$ cat config.mk
export PLATFORM = ihp-sg13g2
export DESIGN_NAME = plab5_mcore_mem_net_req_adapter_flat
export DESIGN_NICKNAME = d
export VERILOG_FILES = /design/src/rtl/plab5_mcore_mem_net_req_adapter_if.sv /design/src/rtl/plab5_mcore_mem_net_req_adapter.sv /design/src/flat_wrapper.sv
export SDC_FILE = /design/constraint.sdc
export NUM_CORES = 1
export LEC_CHECK = 0
export BUFFER_PORTS_ARGS = -buffer_cell sg13g2_buf_2
export CORE_MARGIN = 24
export CORE_UTILIZATION = 30
export CTS_CLUSTER_DIAMETER = 80
export DETAILED_ROUTE_END_ITERATION = 7
export PLACE_DENSITY = 0.55
export SETUP_SLACK_MARGIN = 0.2
export SYNTH_ARGS = -nofsm -noshare
export SYNTH_HDL_FRONTEND = slang
export SYNTH_SLANG_ARGS = --single-unit
$ cat constraint.sdc
create_clock -name clk -period 1.35 [get_ports clk]
set_input_delay 0.135 -clock clk [delete_from_list [all_inputs] [get_ports clk]]
set_output_delay 0.135 -clock clk [all_outputs]
set_load 0.01 [all_outputs]
$ cat src/rtl/plab5_mcore_mem_net_req_adapter_if.sv
// Request/network handshake bundle for plab5_mcore_mem_net_req_adapter.
// master = core/network side, slave = adapter side.
interface plab5_mcore_mem_net_req_adapter_if #(
  parameter int p_mem_opaque_nbits  = 8,
  parameter int p_mem_addr_nbits    = 32,
  parameter int p_mem_data_nbits    = 32,
  parameter int p_net_opaque_nbits  = 4,
  parameter int p_net_srcdest_nbits = 3
);
  localparam int LEN_NBITS  = $clog2(p_mem_data_nbits/8);
  localparam int REQ_NBITS  = 3 + p_mem_opaque_nbits + p_mem_addr_nbits + LEN_NBITS + p_mem_data_nbits;
  localparam int CTRL_NBITS = REQ_NBITS - p_mem_data_nbits + 1 + p_net_opaque_nbits + 2*p_net_srcdest_nbits;

  logic                        mem_req_val;
  logic                        mem_req_rdy;
  logic [REQ_NBITS-1:0]        mem_req_msg;
  logic                        net_val;
  logic                        net_rdy;
  logic [CTRL_NBITS-1:0]       net_msg_control;
  logic [p_mem_data_nbits-1:0] net_msg_data;

  modport master (
    output mem_req_val, mem_req_msg, net_rdy,
    input  mem_req_rdy, net_val, net_msg_control, net_msg_data
  );

  modport slave (
    input  mem_req_val, mem_req_msg, net_rdy,
    output mem_req_rdy, net_val, net_msg_control, net_msg_data
  );
endinterface

$ cat src/rtl/plab5_mcore_mem_net_req_adapter.sv
// Registered mem-request -> network adapter: bank steering, 2-entry FIFO, outstanding throttle.
// Optional per-source sequence tag in the net opaque field: PLAB5_MCORE_NET_REQ_SEQNUM_EN.
module plab5_mcore_mem_net_req_adapter #(
  parameter int p_net_src           = 0,
  parameter int p_num_banks         = 4,
  parameter int p_mem_opaque_nbits  = 8,
  parameter int p_mem_addr_nbits    = 32,
  parameter int p_mem_data_nbits    = 32,
  parameter int p_net_opaque_nbits  = 4,
  parameter int p_net_srcdest_nbits = 3,
  parameter int p_inst_bank_shift   = 14,
  parameter int p_data_bank_shift   = 15,
  parameter int p_max_outstanding   = 4
) (
  input  logic clk,
  input  logic reset_n,
  input  logic mode,
  input  logic req_domain,
  input  logic resp_done,
  output logic [$clog2(p_max_outstanding+1)-1:0] outstanding,
  output logic underflow_err,
  plab5_mcore_mem_net_req_adapter_if.slave bus
);
  localparam int MO         = p_mem_opaque_nbits;
  localparam int MA         = p_mem_addr_nbits;
  localparam int MD         = p_mem_data_nbits;
  localparam int NO         = p_net_opaque_nbits;
  localparam int NS         = p_net_srcdest_nbits;
  localparam int LEN_NBITS  = $clog2(MD/8);
  localparam int ADDR_LSB   = MD + LEN_NBITS;
  localparam int OPQ_LSB    = ADDR_LSB + MA;
  localparam int REQ_NBITS  = OPQ_LSB + MO + 3;
  localparam int CTRL_NBITS = REQ_NBITS - MD + 1 + NO + 2*NS;
  localparam int CNT_NBITS  = $clog2(p_max_outstanding+1);
  localparam logic [NS-1:0] SRC_ID = NS'(p_net_src);

  logic                  enq;
  logic                  deq;
  logic [MA-1:0]         addr;
  logic [MA-1:0]         shifted;
  logic [NS-1:0]         dest;
  logic [MO-1:0]         opaque;
  logic [NO-1:0]         net_opaque;
  logic [CTRL_NBITS-1:0] ctrl_d;
  logic [CTRL_NBITS-1:0] ctrl_q [2];
  logic [MD-1:0]         data_q [2];
  logic                  wr_ptr;
  logic                  rd_ptr;
  logic [1:0]            count;

  assign addr = bus.mem_req_msg[OPQ_LSB-1:ADDR_LSB];

  // Bank clamp compares the full-width shifted address so high bits cannot alias onto a low bank.
  always_comb begin
    shifted = mode ? (addr >> p_data_bank_shift) : (addr >> p_inst_bank_shift);
    dest    = (shifted > MA'(p_num_banks - 1)) ? NS'(p_num_banks - 1) : shifted[NS-1:0];
    opaque  = {SRC_ID, bus.mem_req_msg[OPQ_LSB +: MO-NS]};
    ctrl_d  = {dest, SRC_ID, net_opaque, ~req_domain,
               bus.mem_req_msg[REQ_NBITS-1 -: 3], opaque, bus.mem_req_msg[OPQ_LSB-1:MD]};
  end

  // Ready uses pre-dequeue occupancy, so a full FIFO never sees enqueue and dequeue together.
  assign bus.mem_req_rdy     = (count != 2'd2) && (outstanding < CNT_NBITS'(p_max_outstanding));
  assign enq                 = bus.mem_req_val && bus.mem_req_rdy;
  assign bus.net_val         = (count != 2'd0);
  assign deq                 = bus.net_val && bus.net_rdy;
  assign bus.net_msg_control = ctrl_q[rd_ptr];
  assign bus.net_msg_data    = data_q[rd_ptr];

  always_ff @(posedge clk or negedge reset_n) begin
    if (!reset_n) begin
      ctrl_q[0] <= '0;
      ctrl_q[1] <= '0;
      data_q[0] <= '0;
      data_q[1] <= '0;
      wr_ptr    <= 1'b0;
      rd_ptr    <= 1'b0;
      count     <= '0;
    end else begin
      if (enq) begin
        ctrl_q[wr_ptr] <= ctrl_d;
        data_q[wr_ptr] <= bus.mem_req_msg[MD-1:0];
        wr_ptr         <= ~wr_ptr;
      end
      if (deq) rd_ptr <= ~rd_ptr;
      count <= count + {1'b0, enq} - {1'b0, deq};
    end
  end

  always_ff @(posedge clk or negedge reset_n) begin
    if (!reset_n) begin
      outstanding   <= '0;
      underflow_err <= 1'b0;
    end else if (enq && !resp_done) begin
      outstanding <= outstanding + CNT_NBITS'(1);
    end else if (!enq && resp_done) begin
      if (outstanding == '0) underflow_err <= 1'b1;
      else                   outstanding   <= outstanding - CNT_NBITS'(1);
    end
  end

`ifdef PLAB5_MCORE_NET_REQ_SEQNUM_EN
  logic [NO-1:0] seq_q;

  always_ff @(posedge clk or negedge reset_n) begin
    if (!reset_n)  seq_q <= '0;
    else if (enq)  seq_q <= seq_q + NO'(1);
  end

  assign net_opaque = seq_q;
`else
  assign net_opaque = '0;
`endif
endmodule

$ cat src/flat_wrapper.sv
// flat-port wrapper written by rule: the top's interface ports become plain ports
module plab5_mcore_mem_net_req_adapter_flat 
#(
  parameter int p_net_src           = 0,
  parameter int p_num_banks         = 4,
  parameter int p_mem_opaque_nbits  = 8,
  parameter int p_mem_addr_nbits    = 32,
  parameter int p_mem_data_nbits    = 32,
  parameter int p_net_opaque_nbits  = 4,
  parameter int p_net_srcdest_nbits = 3,
  parameter int p_inst_bank_shift   = 14,
  parameter int p_data_bank_shift   = 15,
  parameter int p_max_outstanding   = 4
)
  (clk, reset_n, mode, req_domain, resp_done, outstanding, underflow_err, bus_mem_req_val, bus_mem_req_msg, bus_net_rdy, bus_mem_req_rdy, bus_net_val, bus_net_msg_control, bus_net_msg_data);
  plab5_mcore_mem_net_req_adapter_if #(.p_mem_opaque_nbits(p_mem_opaque_nbits), .p_mem_addr_nbits(p_mem_addr_nbits), .p_mem_data_nbits(p_mem_data_nbits), .p_net_opaque_nbits(p_net_opaque_nbits), .p_net_srcdest_nbits(p_net_srcdest_nbits)) bus_i ();
  input  logic clk;
  input  logic reset_n;
  input  logic mode;
  input  logic req_domain;
  input  logic resp_done;
  output logic [$clog2(p_max_outstanding+1)-1:0] outstanding;
  output logic underflow_err;
  input wire logic [$bits(bus_i.mem_req_val)-1:0] bus_mem_req_val;
  input wire logic [$bits(bus_i.mem_req_msg)-1:0] bus_mem_req_msg;
  input wire logic [$bits(bus_i.net_rdy)-1:0] bus_net_rdy;
  output wire logic [$bits(bus_i.mem_req_rdy)-1:0] bus_mem_req_rdy;
  output wire logic [$bits(bus_i.net_val)-1:0] bus_net_val;
  output wire logic [$bits(bus_i.net_msg_control)-1:0] bus_net_msg_control;
  output wire logic [$bits(bus_i.net_msg_data)-1:0] bus_net_msg_data;
  assign bus_i.mem_req_val = bus_mem_req_val;
  assign bus_i.mem_req_msg = bus_mem_req_msg;
  assign bus_i.net_rdy = bus_net_rdy;
  assign bus_mem_req_rdy = bus_i.mem_req_rdy;
  assign bus_net_val = bus_i.net_val;
  assign bus_net_msg_control = bus_i.net_msg_control;
  assign bus_net_msg_data = bus_i.net_msg_data;
  plab5_mcore_mem_net_req_adapter #(.p_net_src(p_net_src), .p_num_banks(p_num_banks), .p_mem_opaque_nbits(p_mem_opaque_nbits), .p_mem_addr_nbits(p_mem_addr_nbits), .p_mem_data_nbits(p_mem_data_nbits), .p_net_opaque_nbits(p_net_opaque_nbits), .p_net_srcdest_nbits(p_net_srcdest_nbits), .p_inst_bank_shift(p_inst_bank_shift), .p_data_bank_shift(p_data_bank_shift), .p_max_outstanding(p_max_outstanding)) u_core (.clk(clk), .reset_n(reset_n), .mode(mode), .req_domain(req_domain), .resp_done(resp_done), .outstanding(outstanding), .underflow_err(underflow_err), .bus(bus_i));
endmodule
After elaboration in Yosys (flattened, before gate mapping) --
Index checks and enable logic that the tools add are counted.
Word-level totals: flip-flop bits (word level) 184, input port bits 84, output and inout port bits 94, logic and storage cells 56
Operators by class: $add $sub $neg 4, magnitude comparators 5, equal/unequal tests 2, multiplexer cells 17, bitwise gates (word level) 6, reductions and logical operators 13
Operators with widths (number):
- 56-bit two-way mux | 4
- 32-bit two-way mux | 4
- 112-bit bitwise mux | 1
- 64-bit bitwise mux | 1
- 56-bit demux with 1-bit select | 1
- 32-bit demux with 1-bit select | 1
- 32-bit by 2-bit > comparator with 1-bit output (second input constant) | 1
- 18-bit two-way mux | 1
- 3-bit two-way mux | 4
- 1-bit logical AND | 6
- 2-bit greater-or-equal comparator (second input constant) | 2
- 1-bit inverter | 4
- 1-bit inverter with 2-bit output | 2
- 2-bit nonzero test | 2
- 3-bit by 1-bit adder with 3-bit output (second input constant) | 1
- 3-bit logical NOT | 1
- 3-bit < comparator (second input constant) | 1
- 3-bit AND reduction | 1
- 3-bit by 1-bit subtractor with 3-bit output (second input constant) | 1
- 2-bit by 1-bit adder with 2-bit output | 1
- 1-bit logical NOT | 2
- 2-bit by 1-bit < comparator with 1-bit output (second input constant) | 1
- 2-bit by 1-bit != test with 1-bit output (second input constant) | 1
- 2-bit != test (second input constant) | 1
- other kinds (2) | 2

Logic depth before layout (Yosys ltp) --
Gate-level depths: netlist of the first run.
depth after elaboration 7, depth in mapped cells 7, depth with buffers taken out 4

Least setup slack after synthesis of the first run --
Ideal clock, no wire load.
path type register -> register, start point register u_core.outstanding[2], end point register u_core.ctrl_q[74] in the netlist's numbering, setup time 0.122 ns, data arrival time 0.863 ns, data required time 1.228 ns, slack 0.366 ns, stages on the path, launching flop included 6, path buffers 3, clock period less this slack 0.984 ns, path through dfrbpq_1 buf_4 nor4_2 buf_4 buf_4 mux2_1
Between the ends: word-level cells in the longest chain between the ends 3
Ends and longest elaborated chain:
- from (decl) | line plab5_mcore_mem_net_req_adapter.sv:20 | output logic [$clog2(p_max_outstanding+1)-1:0] outstanding,
- from (signal assigned) | line plab5_mcore_mem_net_req_adapter.sv:95 | outstanding <= outstanding + CNT_NBITS'(1);
- from (signal assigned) | line plab5_mcore_mem_net_req_adapter.sv:98 | else outstanding <= outstanding - CNT_NBITS'(1);
- 3-bit < comparator | line plab5_mcore_mem_net_req_adapter.sv:63 | assign bus.mem_req_rdy = (count != 2'd2) && (outstanding < CNT_NBITS'(p_max_outstanding));
- 1-bit logical AND | line plab5_mcore_mem_net_req_adapter.sv:63
- 1-bit logical AND | line plab5_mcore_mem_net_req_adapter.sv:64 | assign enq = bus.mem_req_val && bus.mem_req_rdy;
- to (signal, indexed assignment) | line plab5_mcore_mem_net_req_adapter.sv:81 | ctrl_q[wr_ptr] <= ctrl_d;
- to (decl) | line plab5_mcore_mem_net_req_adapter.sv:45 | logic [CTRL_NBITS-1:0] ctrl_q [2];
Every way passes these cells. A chain may end at the register's enable or synchronous reset.

Worst setup path in the final report of the first run --
start point register u_core.rd_ptr, end point output port bus_net_msg_control[4]
Between the ends: word-level cells in the longest chain between the ends 4
Ends and longest elaborated chain:
- from (decl) | line plab5_mcore_mem_net_req_adapter.sv:48 | logic rd_ptr;
- from (signal assigned) | line plab5_mcore_mem_net_req_adapter.sv:85 | if (deq) rd_ptr <= ~rd_ptr;
- 1-bit inverter with 2-bit output (implied by the code) | line plab5_mcore_mem_net_req_adapter.sv:67 | assign bus.net_msg_control = ctrl_q[rd_ptr];
- 56-bit two-way mux (implied by the code) (3 in series) | line plab5_mcore_mem_net_req_adapter.sv:67
- to (decl) | line flat_wrapper.sv:29 | output wire logic [$bits(bus_i.net_msg_control)-1:0] bus_net_msg_control;
Every way passes these cells. The select of a mux whose other input is x is not followed.

==> key figures, run 1 <==
Place
  • Cell count after placement: 701
  • Port Buffer Count: 163
  • Gpl congestion: 0.5519
  • Hpwl dp: 21.80 mm

Setup path
  • Crit path required time: 1.22 ns
  • Buf+Inv Stages, Crit Path: 4
  • CP delay by family, top: buffers and inverters
  • Crit path DAT: 1.09 ns
  • Crit path max fanout: 8
  • Slowest CP cell: dfrbpq_2
  • Crit-path max cell delay: 0.22 ns
  • Critical path startpoint category: register
  • Crit path kind: reg -> out
  • CP Cell Sequence: buf_16, buf_8, buf_8, mux2_1, buf_2
  • Setup crit end kind: output port
  • CP most frequent cell: buf_8

Global route
  • Largest net degree at the start of global routing: 17
  • Grt ovf: 0
  • Number of global-route vias before repair: 5796
  • Total Routing Usage GR: 5.746%
  • First-pass GRT wire length: 42.84 mm
  • Antenna violations before repair: 0

Final layout
  • # fillers: 2415
  • Footprint of the multi-input gates: 4696 um2
  • FF/Latch Area: 7943 um2
  • Share of layout cells above drive strength 1: 33.22%
  • Most frequent cells in the layout: 227 x mux2_1, 185 x buf_2, 158 x dfrbpq_1
  • P&R area growth vs syn: 39.58%
  • Most common cell after layout, fill and taps aside: mux2_1
  • # diodes: 0
  • Layout Utilization: 43.08%
  • Non-filler cells, final: 846
  • Nets: 930

Route
  • DRT antenna net count: 0
  • DR WL Metal3: 13.65 mm
  • DR iter-0 viols: 146
  • Via count: 4916
  • Wire per inst: 33.87 um
  • Drt first pass iters: 4
  • WL Metal2: 14.95 mm
  • Final WL: 28.66 mm
  • Residual DRC: 0
  • Routed Metal4 length: 58 um
  • Vias/cell: 5.811

STA
  • Clk_skew: 0.003715 ns
  • Crit path time final: 1.225 ns
  • Normalized max-slew margin: 90.64%
  • Unrepaired setup endpoints after global routing: true
  • Final Hold Vio Count: 0
  • # setup viols final: 0
  • Sum Neg Setup Slack: 0 ns
  • Final worst-path cycle share: 90.75%
  • Fmax: 816.3 MHz
  • Slew Viols, Final: 0
  • Max-fanout violation count: 1
  • Tightest Pin Transition: 0.2347 ns

Clock tree
  • Clock Root Buffer: buf_8
  • CTS clk-pin slew, worst paths: 0.03 ns
  • # clock sinks: 162
  • Inserted Clock Buffers: 49
  • CTS tree: built
  • Worst-Skew Late Latency: 0.37 ns
  • Clock Path Buffers: 3
  • Max H-tree Level: 5

Power and ir drop
  • Static Leak: 1701 nW
  • PD cells: 1288 nW/um2
  • Worst VDD drop: 12.61 mV

Die
  • Die width: 257.6 um
  • Num ports: 178
  • DIE AREA: 66370 um2
  • Tapcell count: 0
  • Initial core utilization: 30.86%
  • # rows: 54
  • Placeable Area: 42720 um2
  • Die Y: 257.6 um

Synthesis
  • Seq cells post-synth: 162
  • Syn_area_per_cell: 26.96 um2
  • Largest area contributor in the netlist: dfrbpq_1
  • Synth area leaders: dfrbpq_1 60%, mux2_1 31%, buf_8 2.1%
  • Cells after Synth: 489
  • Synth unique cells: 30
  • Register area share after synthesis: 60.20%
  • Synth top area share: 60.20%
  • Syn Std Cell Area: 13180 um2
  • Ys Warns: 1

Status
  • Status: complete, but fails checks
  • Failing checks: fanout limit

Min path
  • Worst hold path class: in -> async

Job
  • Max-Cap Viols: 0
[stage by stage]
step | total power, mW | hold WS, ns | cell area [um2] | setup WS, ns
after global placement | 17.52 | 0.2728 | 14970 | 0.1465
after floorplan | 15.06 | 0.2071 | 13260 | 0.3658
after global routing | 24.81 | 0.04497 | 18400 | 0.03148
final | 23.70 | 0.05963 | 18400 | 0.1249
after detailed placement | 17.70 | 0.2821 | 14970 | 0.09808
after CTS | 23.75 | 0.04065 | 18240 | 0.07154
[cell families after synthesis]
family / synth area share [%]
AO/OA/AOI/OAI: 1.073
other: 0.05505
XOR/XNOR: 0.4404
multiplexers: 31.24
AND/OR/NAND/NOR: 2.835
buffers and inverters: 4.156
flip-flops: 60.20
[layout make-up]
cell class	count	share of cell area, %
clock buffers	49	8.174
clock inverters	2	0.05916
inverters	2	0.05916
multi-input cells	285	25.52
flip-flops and latches	162	43.17
tie cells	11	0.4338
repair buffers	335	22.59
[where the power goes]
part | switching [mW] | total (mW) | internal, mW
logic | 2.98 | 8.03 | 5.06
registers | 0.814 | 10.6 | 9.75
clock network | 1.59 | 5.10 | 3.51
total | 5.38 | 23.7 | 18.3
[metal layers]
layer | vias up | part of all wire [%] | global-route usage, %
Metal2 | 2324 | 52 | 13.51
Metal1 | 2573 | - | -
Metal4 | 0 | 0.20 | 0
Metal5 | - | 0 | 0
Metal3 | 19 | 48 | 9.827
[cell usage after synthesis]
cell      number
or4_1          1
nand4_1        2
nand3b_1       1
nor3_1         3
nand2b_1       4
nand3_1        3
inv_1          2
nor2_1         7
nor4_1         2
nand2b_2       1
tielo          1
buf_2          4
nor2b_1        2
a22oi_1        1
nand2_1        5
dfrbpq_1     162
xor2_1         2
buf_1         16
a21oi_1        8
nor2b_2        1
or2_1          2
and2_1         3
and3_1         1
buf_8         12
buf_4          7
o21ai_1        5
xnor2_1        2
a21o_1         1
mux2_1       227
nor4_2         1
[registers in the layout, summed over array words and instances, names as in the netlist]
register and flops:
u_core.rd_ptr 1, u_core.ctrl_q 90, u_core.outstanding 3, u_core.wr_ptr 1, u_core.data_q 64, u_core.underflow_err 1
u_core.count 2
[path summary, 6_finish.rpt]
check / startpoint / endpoint / slack (ns) / cells past startpoint
setup / recovery: u_core.rd_ptr / bus_net_msg_control[4] / 0.12 / 5
hold / removal: reset_n / u_core.data_q[53] / 0.06 / 1
setup reg to reg: u_core.outstanding[2] / u_core.data_q[56] / 0.28 / 6
hold reg to reg: u_core.underflow_err / u_core.underflow_err / 0.28 / 1
max in group asynchronous: reset_n / u_core.data_q[1] / 0.76 / 4
min in group clk: mode / u_core.ctrl_q[109] / 0.12 / 4
[repair_timing]
item	CTS	global route
pin swaps	2	2
hold endpoints to repair	153	0
endpoints found under the setup margin	173	161
setup buffers	7	10
gates cloned	0	0
hold buffers	77	0
gates resized for setup	61	10
No activity file was read; power rests on OpenSTA's default activity.
==> inputs of run 2 (changes only) <==
GPL_TIMING_DRIVEN = 0   (was unset)
REMOVE_ABC_BUFFERS = 1   (was unset)
==> run 2 against run 1 <==
Net effect:
- the run still ends with fanout limit unresolved
- via count is 2.2% higher
- clock power about the same
- worst setup slack got worse by 0.037 ns
- maximum frequency is 2.9% lower
- first-iteration DRC count up 34%
- wire length rose by 4.6%
==> key figures, run 2 (synthesis gave the netlist of run 1 again) <==
Global route
  • Grt ovf: 0 (unchanged)
  • First-pass GRT wire length: 44.56 mm (was 42.84 mm)
  • Routing usage on Metal2: 14.44% (was 13.51%)
  • Metal3 GRT Util: 9.780% (was 9.827%)
  • Largest net degree at the start of global routing: 17 (unchanged)
  • GRT Max-Usage Layer: Metal2 (unchanged)
  • Total Routing Usage GR: 5.937% (was 5.746%)
  • Antenna violations before repair: 0 (unchanged)
  • GR Util Metal4: 0% (unchanged)
  • Number of global-route vias before repair: 5844 (was 5796)

STA
  • Clk_skew: 0.005004 ns (was 0.003715 ns)
  • # setup viols final: 0 (unchanged)
  • Normalized max-slew margin: 89.36% (was 90.64%)
  • Final Hold Vio Count: 0 (unchanged)
  • Sum Neg Setup Slack: 0 ns (unchanged)
  • Hold slack final: 0.1154 ns (was 0.05963 ns)
  • Slew Viols, Final: 0 (unchanged)
  • Final worst-path cycle share: 93.50% (was 90.75%)
  • Tightest Pin Transition: 0.2669 ns (was 0.2347 ns)
  • Crit path time final: 1.262 ns (was 1.225 ns)
  • Fmax: 792.3 MHz (was 816.3 MHz)
  • Final WS setup: 0.08780 ns (was 0.1249 ns)
  • Max-fanout violation count: 1 (unchanged)
  • Unrepaired setup endpoints after global routing: true (unchanged)

Final layout
  • Nets: 936 (was 930)
  • Most common cell after layout, fill and taps aside: mux2_1 (unchanged)
  • Share of layout cells above drive strength 1: 32.86% (was 33.22%)
  • Largest regs: u_core.ctrl_q x90, u_core.data_q x64, u_core.outstanding x3 (unchanged)
  • Max reg flops: 90 (unchanged)
  • Most frequent cells in the layout: 227 x mux2_1, 171 x buf_2, 158 x dfrbpq_1 (was 227 x mux2_1, 185 x buf_2, 158 x dfrbpq_1)
  • Post-route design area: 19030 um2 (was 18400 um2)
  • # diodes: 0 (unchanged)
  • Largest reg by FF count: u_core.ctrl_q (unchanged)
  • Layout Utilization: 44.54% (was 43.08%)
  • P&R area growth vs syn: 44.33% (was 39.58%)
  • # fillers: 2382 (was 2415)

Route
  • DR iter-0 viols: 195 (was 146)
  • DRT antenna net count: 0 (unchanged)
  • Residual DRC: 0 (unchanged)
  • Via count: 5024 (was 4916)
  • DR WL Metal3: 13.47 mm (was 13.65 mm)
  • Drt first pass iters: 4 (unchanged)
  • Final WL: 29.98 mm (was 28.66 mm)
  • Wire per inst: 35.19 um (was 33.87 um)
  • WL Metal2: 16.39 mm (was 14.95 mm)
  • Routed Metal4 length: 112 um (was 58 um)
  • Vias/cell: 5.897 (was 5.811)

Setup path
  • CP Cell Sequence: buf_8, buf_16, buf_16, buf_16, mux2_1, buf_2 (was buf_16, buf_8, buf_8, mux2_1, buf_2)
  • Critical path startpoint category: register (unchanged)
  • Worst r2r src: u_core.count[1] (was u_core.outstanding[2])
  • Crit path kind: reg -> out (unchanged)
  • CP delay by family, top: buffers and inverters (unchanged)
  • Crit-path max cell delay: 0.18 ns (was 0.22 ns)
  • Setup crit end kind: output port (unchanged)
  • Crit path max fanout: 8 (unchanged)
  • CP most frequent cell: buf_16 (was buf_8)
  • RR Endpoint: u_core.ctrl_q[61] (was u_core.data_q[56])
  • Slowest CP cell: dfrbpq_2 (unchanged)
  • Buf+Inv Stages, Crit Path: 5 (was 4)
  • Crit path required time: 1.22 ns (about the same)
  • Crit path DAT: 1.13 ns (was 1.09 ns)
  • R2r worst-path depth: 8 (was 6)
  • Reg2reg setup slack: 0.18 ns (was 0.28 ns)

Job
  • Max-Cap Viols: 0 (unchanged)

Min path
  • Worst hold path class: in -> reg (was in -> async)
  • Hold Startpoint: mode
  • Worst hold path endpoint: u_core.ctrl_q[53]
  • Hold path depth: 4

Clock tree
  • CTS tree: built (unchanged)
  • Worst-Skew Late Latency: 0.37 ns (about the same)
  • Inserted Clock Buffers: 49 (unchanged)
  • Max H-tree Level: 5 (unchanged)
  • # clock sinks: 162 (unchanged)
  • CTS clk-pin slew, worst paths: 0.03 ns (about the same)
  • Clock Root Buffer: buf_8 (unchanged)
  • Clock Path Buffers: 3 (unchanged)

Die
  • Die width: 257.6 um (unchanged)
  • DIE AREA: 66370 um2 (unchanged)
  • Initial core utilization: 30.86% (unchanged)
  • Die Y: 257.6 um (unchanged)
  • Tapcell count: 0 (unchanged)
  • Placeable Area: 42720 um2 (unchanged)
  • # rows: 54 (unchanged)
  • Num ports: 178 (unchanged)

Place
  • Hpwl dp: 22.79 mm (was 21.80 mm)
  • Port Buffer Count: 163 (unchanged)
  • Placement-stage cell area: 14720 um2 (was 14970 um2)
  • Place WS: -0.5443 ns (was 0.09808 ns)
  • Gpl congestion: 0.5341 (was 0.5519)

Power and ir drop
  • Worst VDD drop: 12.37 mV (was 12.61 mV)
  • PD cells: 1293 nW/um2 (was 1288 nW/um2)
  • Static Leak: 1683 nW (was 1701 nW)

Status
  • Status: complete, but fails checks (unchanged)
  • Failing checks: fanout limit (unchanged)
run 2: cell types whose count changed in the layout (fill, tap and decap cells not counted), sizes merged:
cell  change
buf       +6
run 2: worst min-delay path, delay by kind of cell:
family	cells	cell delay [ns]
compound gates	1	0.06
buf+inv	1	0.07
mux	1	0.10
simple gates	1	0.04
run 2: where the power goes:
part           internal, mW  total, mW  switching (mW)
sequential             9.75       10.6           0.813
clock                  3.51       5.11            1.59
combinational          5.78       8.93            3.14
run 2: worst max-delay path by stage:
| stage | to | cells past startpoint | startpoint | slack (ns) |
|---|---|---|---|---|
| 2_1_floorplan | u_core.ctrl_q[100] | 2 | u_core.outstanding[2] | -1.95 |
| 3_3_place_gp | u_core.data_q[46] | 3 | u_core.count[1] | -3.54 |
| 3_5_place_dp | u_core.data_q[10] | 7 | u_core.outstanding[2] | -0.54 |
| 4_1_cts | bus_net_msg_control[18] | 6 | u_core.rd_ptr | 0.05 |
| 5_1_grt | bus_net_msg_data[9] | 6 | u_core.rd_ptr | 0.02 |
| 6_report | bus_net_msg_control[32] | 6 | u_core.rd_ptr | 0.09 |
run 2: stage by stage:
step	total power, mW	cells
after floorplan	15.26	460
after global placement	17.00	623
after detailed placement	17.53	695
after CTS	24.13	834
after global routing	25.75	852
final	24.59	852
run 2: layout make-up:
type | count | area (um2) | share of cell area, %
sequential | 162 | 7943 | 41.75
clock buffer | 49 | 1504 | 7.905
inverter | 2 | 10.89 | 0.05721
multi-input combinational | 285 | 4703 | 24.72
tie | 11 | 79.83 | 0.4196
timing repair buffer | 341 | 4776 | 25.10
clock inverter | 2 | 10.89 | 0.05721
run 2: repair_timing:
action / 4_1_cts / 5_1_grt
gates resized for setup: 121 / 41
hold endpoints to repair: 153 / 0
endpoints found under the setup margin: 232 / 202
hold buffers: 77 / 0
setup buffers: 11 / 18
pin swaps: 0 / 2
run 2: per-layer routing:
| layer | share of wire [%] | vias to the layer above |
|---|---|---|
| Metal5 | 0.043 | - |
| Metal4 | 0.37 | 5 |
| Metal3 | 45 | 28 |
| Metal2 | 55 | 2396 |
| Metal1 | - | 2595 |
==> inputs of run 3 (changes only) <==
ABC_AREA = 1   (was unset)
==> run 3 against run 2 <==
Net effect:
- the run still ends with fanout limit unresolved
- total power grew 1.3%
- clock power grew 0.8%
- wire length grew 9.2%
- sequential share of layout area shrank 3.5 points
- maximum frequency shrank 2.1%
- final area grew 9.2%
- core utilization grew 2.3 points
- global-route usage grew 0.16 points
- flip-flop and latch count is the same
- largest cell class unchanged
==> key figures, run 3 <==
Synthesis
  • Count leader, synth: nand2_1 (was mux2_1)
  • Seq cells post-synth: 162 (unchanged)
  • Ys Warns: 1 (unchanged)
  • Most used DFF post-synth: dfrbpq_1 (unchanged)
  • Cells after Synth: 742 (was 489)
  • Syn_area_per_cell: 18.44 um2 (was 26.96 um2)
  • Syn Std Cell Area: 13690 um2 (was 13180 um2)
  • Largest area contributor in the netlist: dfrbpq_1 (unchanged)
  • Synth top area share: 57.99% (was 60.20%)
  • Synth area leaders: dfrbpq_1 58%, o21ai_1 10%, mux2_1 9.9% (was dfrbpq_1 60%, mux2_1 31%, buf_8 2.1%)
  • Register area share after synthesis: 57.99% (was 60.20%)
  • Post-synth top cells: 168 x nand2_1, 162 x dfrbpq_1, 154 x o21ai_1 (was 227 x mux2_1, 162 x dfrbpq_1, 16 x buf_1)
  • Synth unique cells: 26 (was 30)

STA
  • Clk_skew: 0.005077 ns (was 0.005004 ns)
  • Final worst-path cycle share: 95.52% (was 93.50%)
  • Fmax: 775.5 MHz (was 792.3 MHz)
  • Unrepaired setup endpoints after global routing: true (unchanged)
  • Hold slack final: 0.04430 ns (was 0.1154 ns)
  • Tightest Pin Transition: 0.2617 ns (was 0.2669 ns)
  • Max-fanout violation count: 1 (unchanged)
  • Final WS setup: 0.06048 ns (was 0.08780 ns)
  • Crit path time final: 1.290 ns (was 1.262 ns)
  • Normalized max-slew margin: 89.56% (was 89.36%)
  • # setup viols final: 0 (unchanged)
  • Final Hold Vio Count: 0 (unchanged)
  • Slew Viols, Final: 0 (unchanged)

Job
  • Max-Cap Viols: 0 (unchanged)

Die
  • DIE AREA: 68430 um2 (was 66370 um2)
  • Die width: 261.6 um (was 257.6 um)
  • Die Y: 261.6 um (was 257.6 um)
  • Initial core utilization: 30.89% (was 30.86%)
  • # rows: 55 (was 54)
  • Tapcell count: 0 (unchanged)
  • Placeable Area: 44310 um2 (was 42720 um2)
  • Num ports: 178 (unchanged)

Final layout
  • Nets: 1206 (was 936)
  • # diodes: 0 (unchanged)
  • Max reg flops: 90 (unchanged)
  • Largest regs: u_core.ctrl_q x90, u_core.data_q x64, u_core.outstanding x3 (unchanged)
  • Most frequent cells in the layout: 169 x buf_2, 160 x dfrbpq_1, 154 x o21ai_1 (was 227 x mux2_1, 171 x buf_2, 158 x dfrbpq_1)
  • Largest reg by FF count: u_core.ctrl_q (unchanged)
  • Most common cell after layout, fill and taps aside: buf_2 (was mux2_1)
  • Share of layout cells above drive strength 1: 32.00% (was 32.86%)
  • P&R area growth vs syn: 51.80% (was 44.33%)
  • Post-route design area: 20770 um2 (was 19030 um2)
  • Layout Utilization: 46.89% (was 44.54%)

Clock tree
  • CTS tree: built (unchanged)
  • Clock Root Buffer: buf_8 (unchanged)
  • # clock sinks: 162 (unchanged)
  • Max H-tree Level: 5 (unchanged)
  • Clock Path Buffers: 3 (unchanged)
  • CTS clk-pin slew, worst paths: 0.03 ns (about the same)
  • Inserted Clock Buffers: 49 (unchanged)
  • Worst-Skew Late Latency: 0.37 ns (about the same)

Route
  • Via count: 6147 (was 5024)
  • DR iter-0 viols: 220 (was 195)
  • Vias/cell: 5.479 (was 5.897)
  • Final WL: 32.75 mm (was 29.98 mm)
  • Wire per inst: 29.19 um (was 35.19 um)
  • Residual DRC: 0 (unchanged)
  • DRT antenna net count: 0 (unchanged)
  • Drt first pass iters: 4 (unchanged)

Place
  • Port Buffer Count: 163 (unchanged)
  • Placement-stage cell area: 15060 um2 (was 14720 um2)
  • Gpl congestion: 0.5536 (was 0.5341)
  • Place WS: -0.4421 ns (was -0.5443 ns)
  • Hpwl dp: 23.95 mm (was 22.79 mm)

Setup path
  • Setup crit end kind: output port (unchanged)
  • Crit path DAT: 1.15 ns (was 1.13 ns)
  • CP Launch Point: u_core.rd_ptr (unchanged)
  • Crit path max fanout: 8 (unchanged)
  • Crit path kind: reg -> out (unchanged)
  • Crit path required time: 1.22 ns (about the same)
  • Worst r2r src: u_core.count[0] (was u_core.count[1])
  • Critical path startpoint category: register (unchanged)

Global route
  • First-pass GRT wire length: 47.73 mm (was 44.56 mm)
  • Total Routing Usage GR: 6.097% (was 5.937%)
  • Largest net degree at the start of global routing: 17 (unchanged)
  • Grt ovf: 0 (unchanged)
  • Number of global-route vias before repair: 6631 (was 5844)
  • Antenna violations before repair: 0 (unchanged)

Status
  • Status: complete, but fails checks (unchanged)
  • Failing checks: fanout limit (unchanged)

Min path
  • Hold Startpoint: bus_mem_req_val (was mode)
  • Worst hold path class: in -> reg (unchanged)

Power and ir drop
  • Register share of total power: 41.4% (was 42.9%)
  • Clk network pwr share: 20.7% (was 20.8%)
  • Net Switching: 6.239 mW (was 5.549 mW)
  • Static Leak: 1699 nW (was 1683 nW)
  • Worst VDD drop: 24.07 mV (was 12.37 mV)
  • Comb power frac: 37.9% (was 36.3%)
  • Total Power: 24.92 mW (was 24.59 mW)
  • PD cells: 1200 nW/um2 (was 1293 nW/um2)
  • Int Power: 18.68 mW (was 19.04 mW)
  • Sw Share: 25.03% (was 22.56%)
## run 3: timing repair
item / in CTS / in global routing
endpoints found under the setup margin: 231 / 222
setup buffers: 13 / 24
pin swaps: 49 / 11
hold endpoints to repair: 152 / 0
gates resized for setup: 178 / 141
hold buffers: 77 / 0
## run 3: worst max-delay path, cell delays in order, from the launching register on
cell and delay, ns:
dfrbpq_1 0.18, buf_8 0.09, buf_8 0.09, buf_8 0.09
buf_8 0.08, o21ai_1 0.14, buf_2 0.13
## run 3: logic make-up (layout without fill, tap and decap cells)
| group | Yosys count | count (layout) | share of synthesized area (%) |
|---|---|---|---|
| muxes | 75 | 75 | 9.943 |
| xor gates and xnor gates | 7 | 7 | 0.7424 |
| AOI/OAI and AO/OA | 162 | 162 | 10.79 |
| and+or+nand+nor | 194 | 194 | 10.59 |
| DFF | 162 | 162 | 57.99 |
| other | 1 | 11 | 0.05303 |
| buffers and inverters | 141 | 511 | 9.890 |
## run 3: layout make-up
type | instances | area (um2)
flip-flops and latches | 162 | 7940
clock buffers | 49 | 1504
clock inverters | 2 | 10.89
inverters | 86 | 473.6
repair buffers | 374 | 6214
tie cells | 11 | 79.83
multi-input cells | 438 | 4552
fillers | 2500 | 23530
## run 3: final timing paths
kind | endpoint | slack [ns] | cells past startpoint
max in group asynchronous | u_core.ctrl_q[110] | 0.41 | 5
max | bus_net_msg_control[32] | 0.06 | 6
min reg2reg | u_core.underflow_err | 0.29 | 2
min in group asynchronous | u_core.data_q[30] | 0.16 | 2
max reg2reg | u_core.ctrl_q[4] | 0.15 | 10
min | u_core.outstanding[2] | 0.04 | 3
## run 3: layer usage
layer | vias up | track usage (%) | wire, um
Metal1 | 3289 | - | -
Metal2 | 2837 | 13.89 | 17180
Metal3 | 21 | 10.77 | 15490
Metal4 | 0 | 0 | 83
Metal5 | - | 0 | 0
## run 3: power groups by stage
stage | combinational (mW) | sequential [mW] | clock [mW]
finish | 9.45 | 10.3 | 5.15
global route | 10.3 | 10.5 | 5.47
CTS | 8.03 | 10.3 | 5.23
detailed placement | 6.31 | 10.3 | 0
global placement | 5.40 | 10.5 | 0
floorplan | 3.50 | 10.4 | 0
## run 3: metrics by stage
| stage | setup TNS [ns] | std cells |
|---|---|---|
| global route | -0.2878 | 1122 |
| floorplan | -190.14 | 697 |
| global placement | -590.95 | 860 |
| detailed placement | -21.23 | 957 |
| CTS | 0 | 1098 |
| finish | 0 | 1122 |
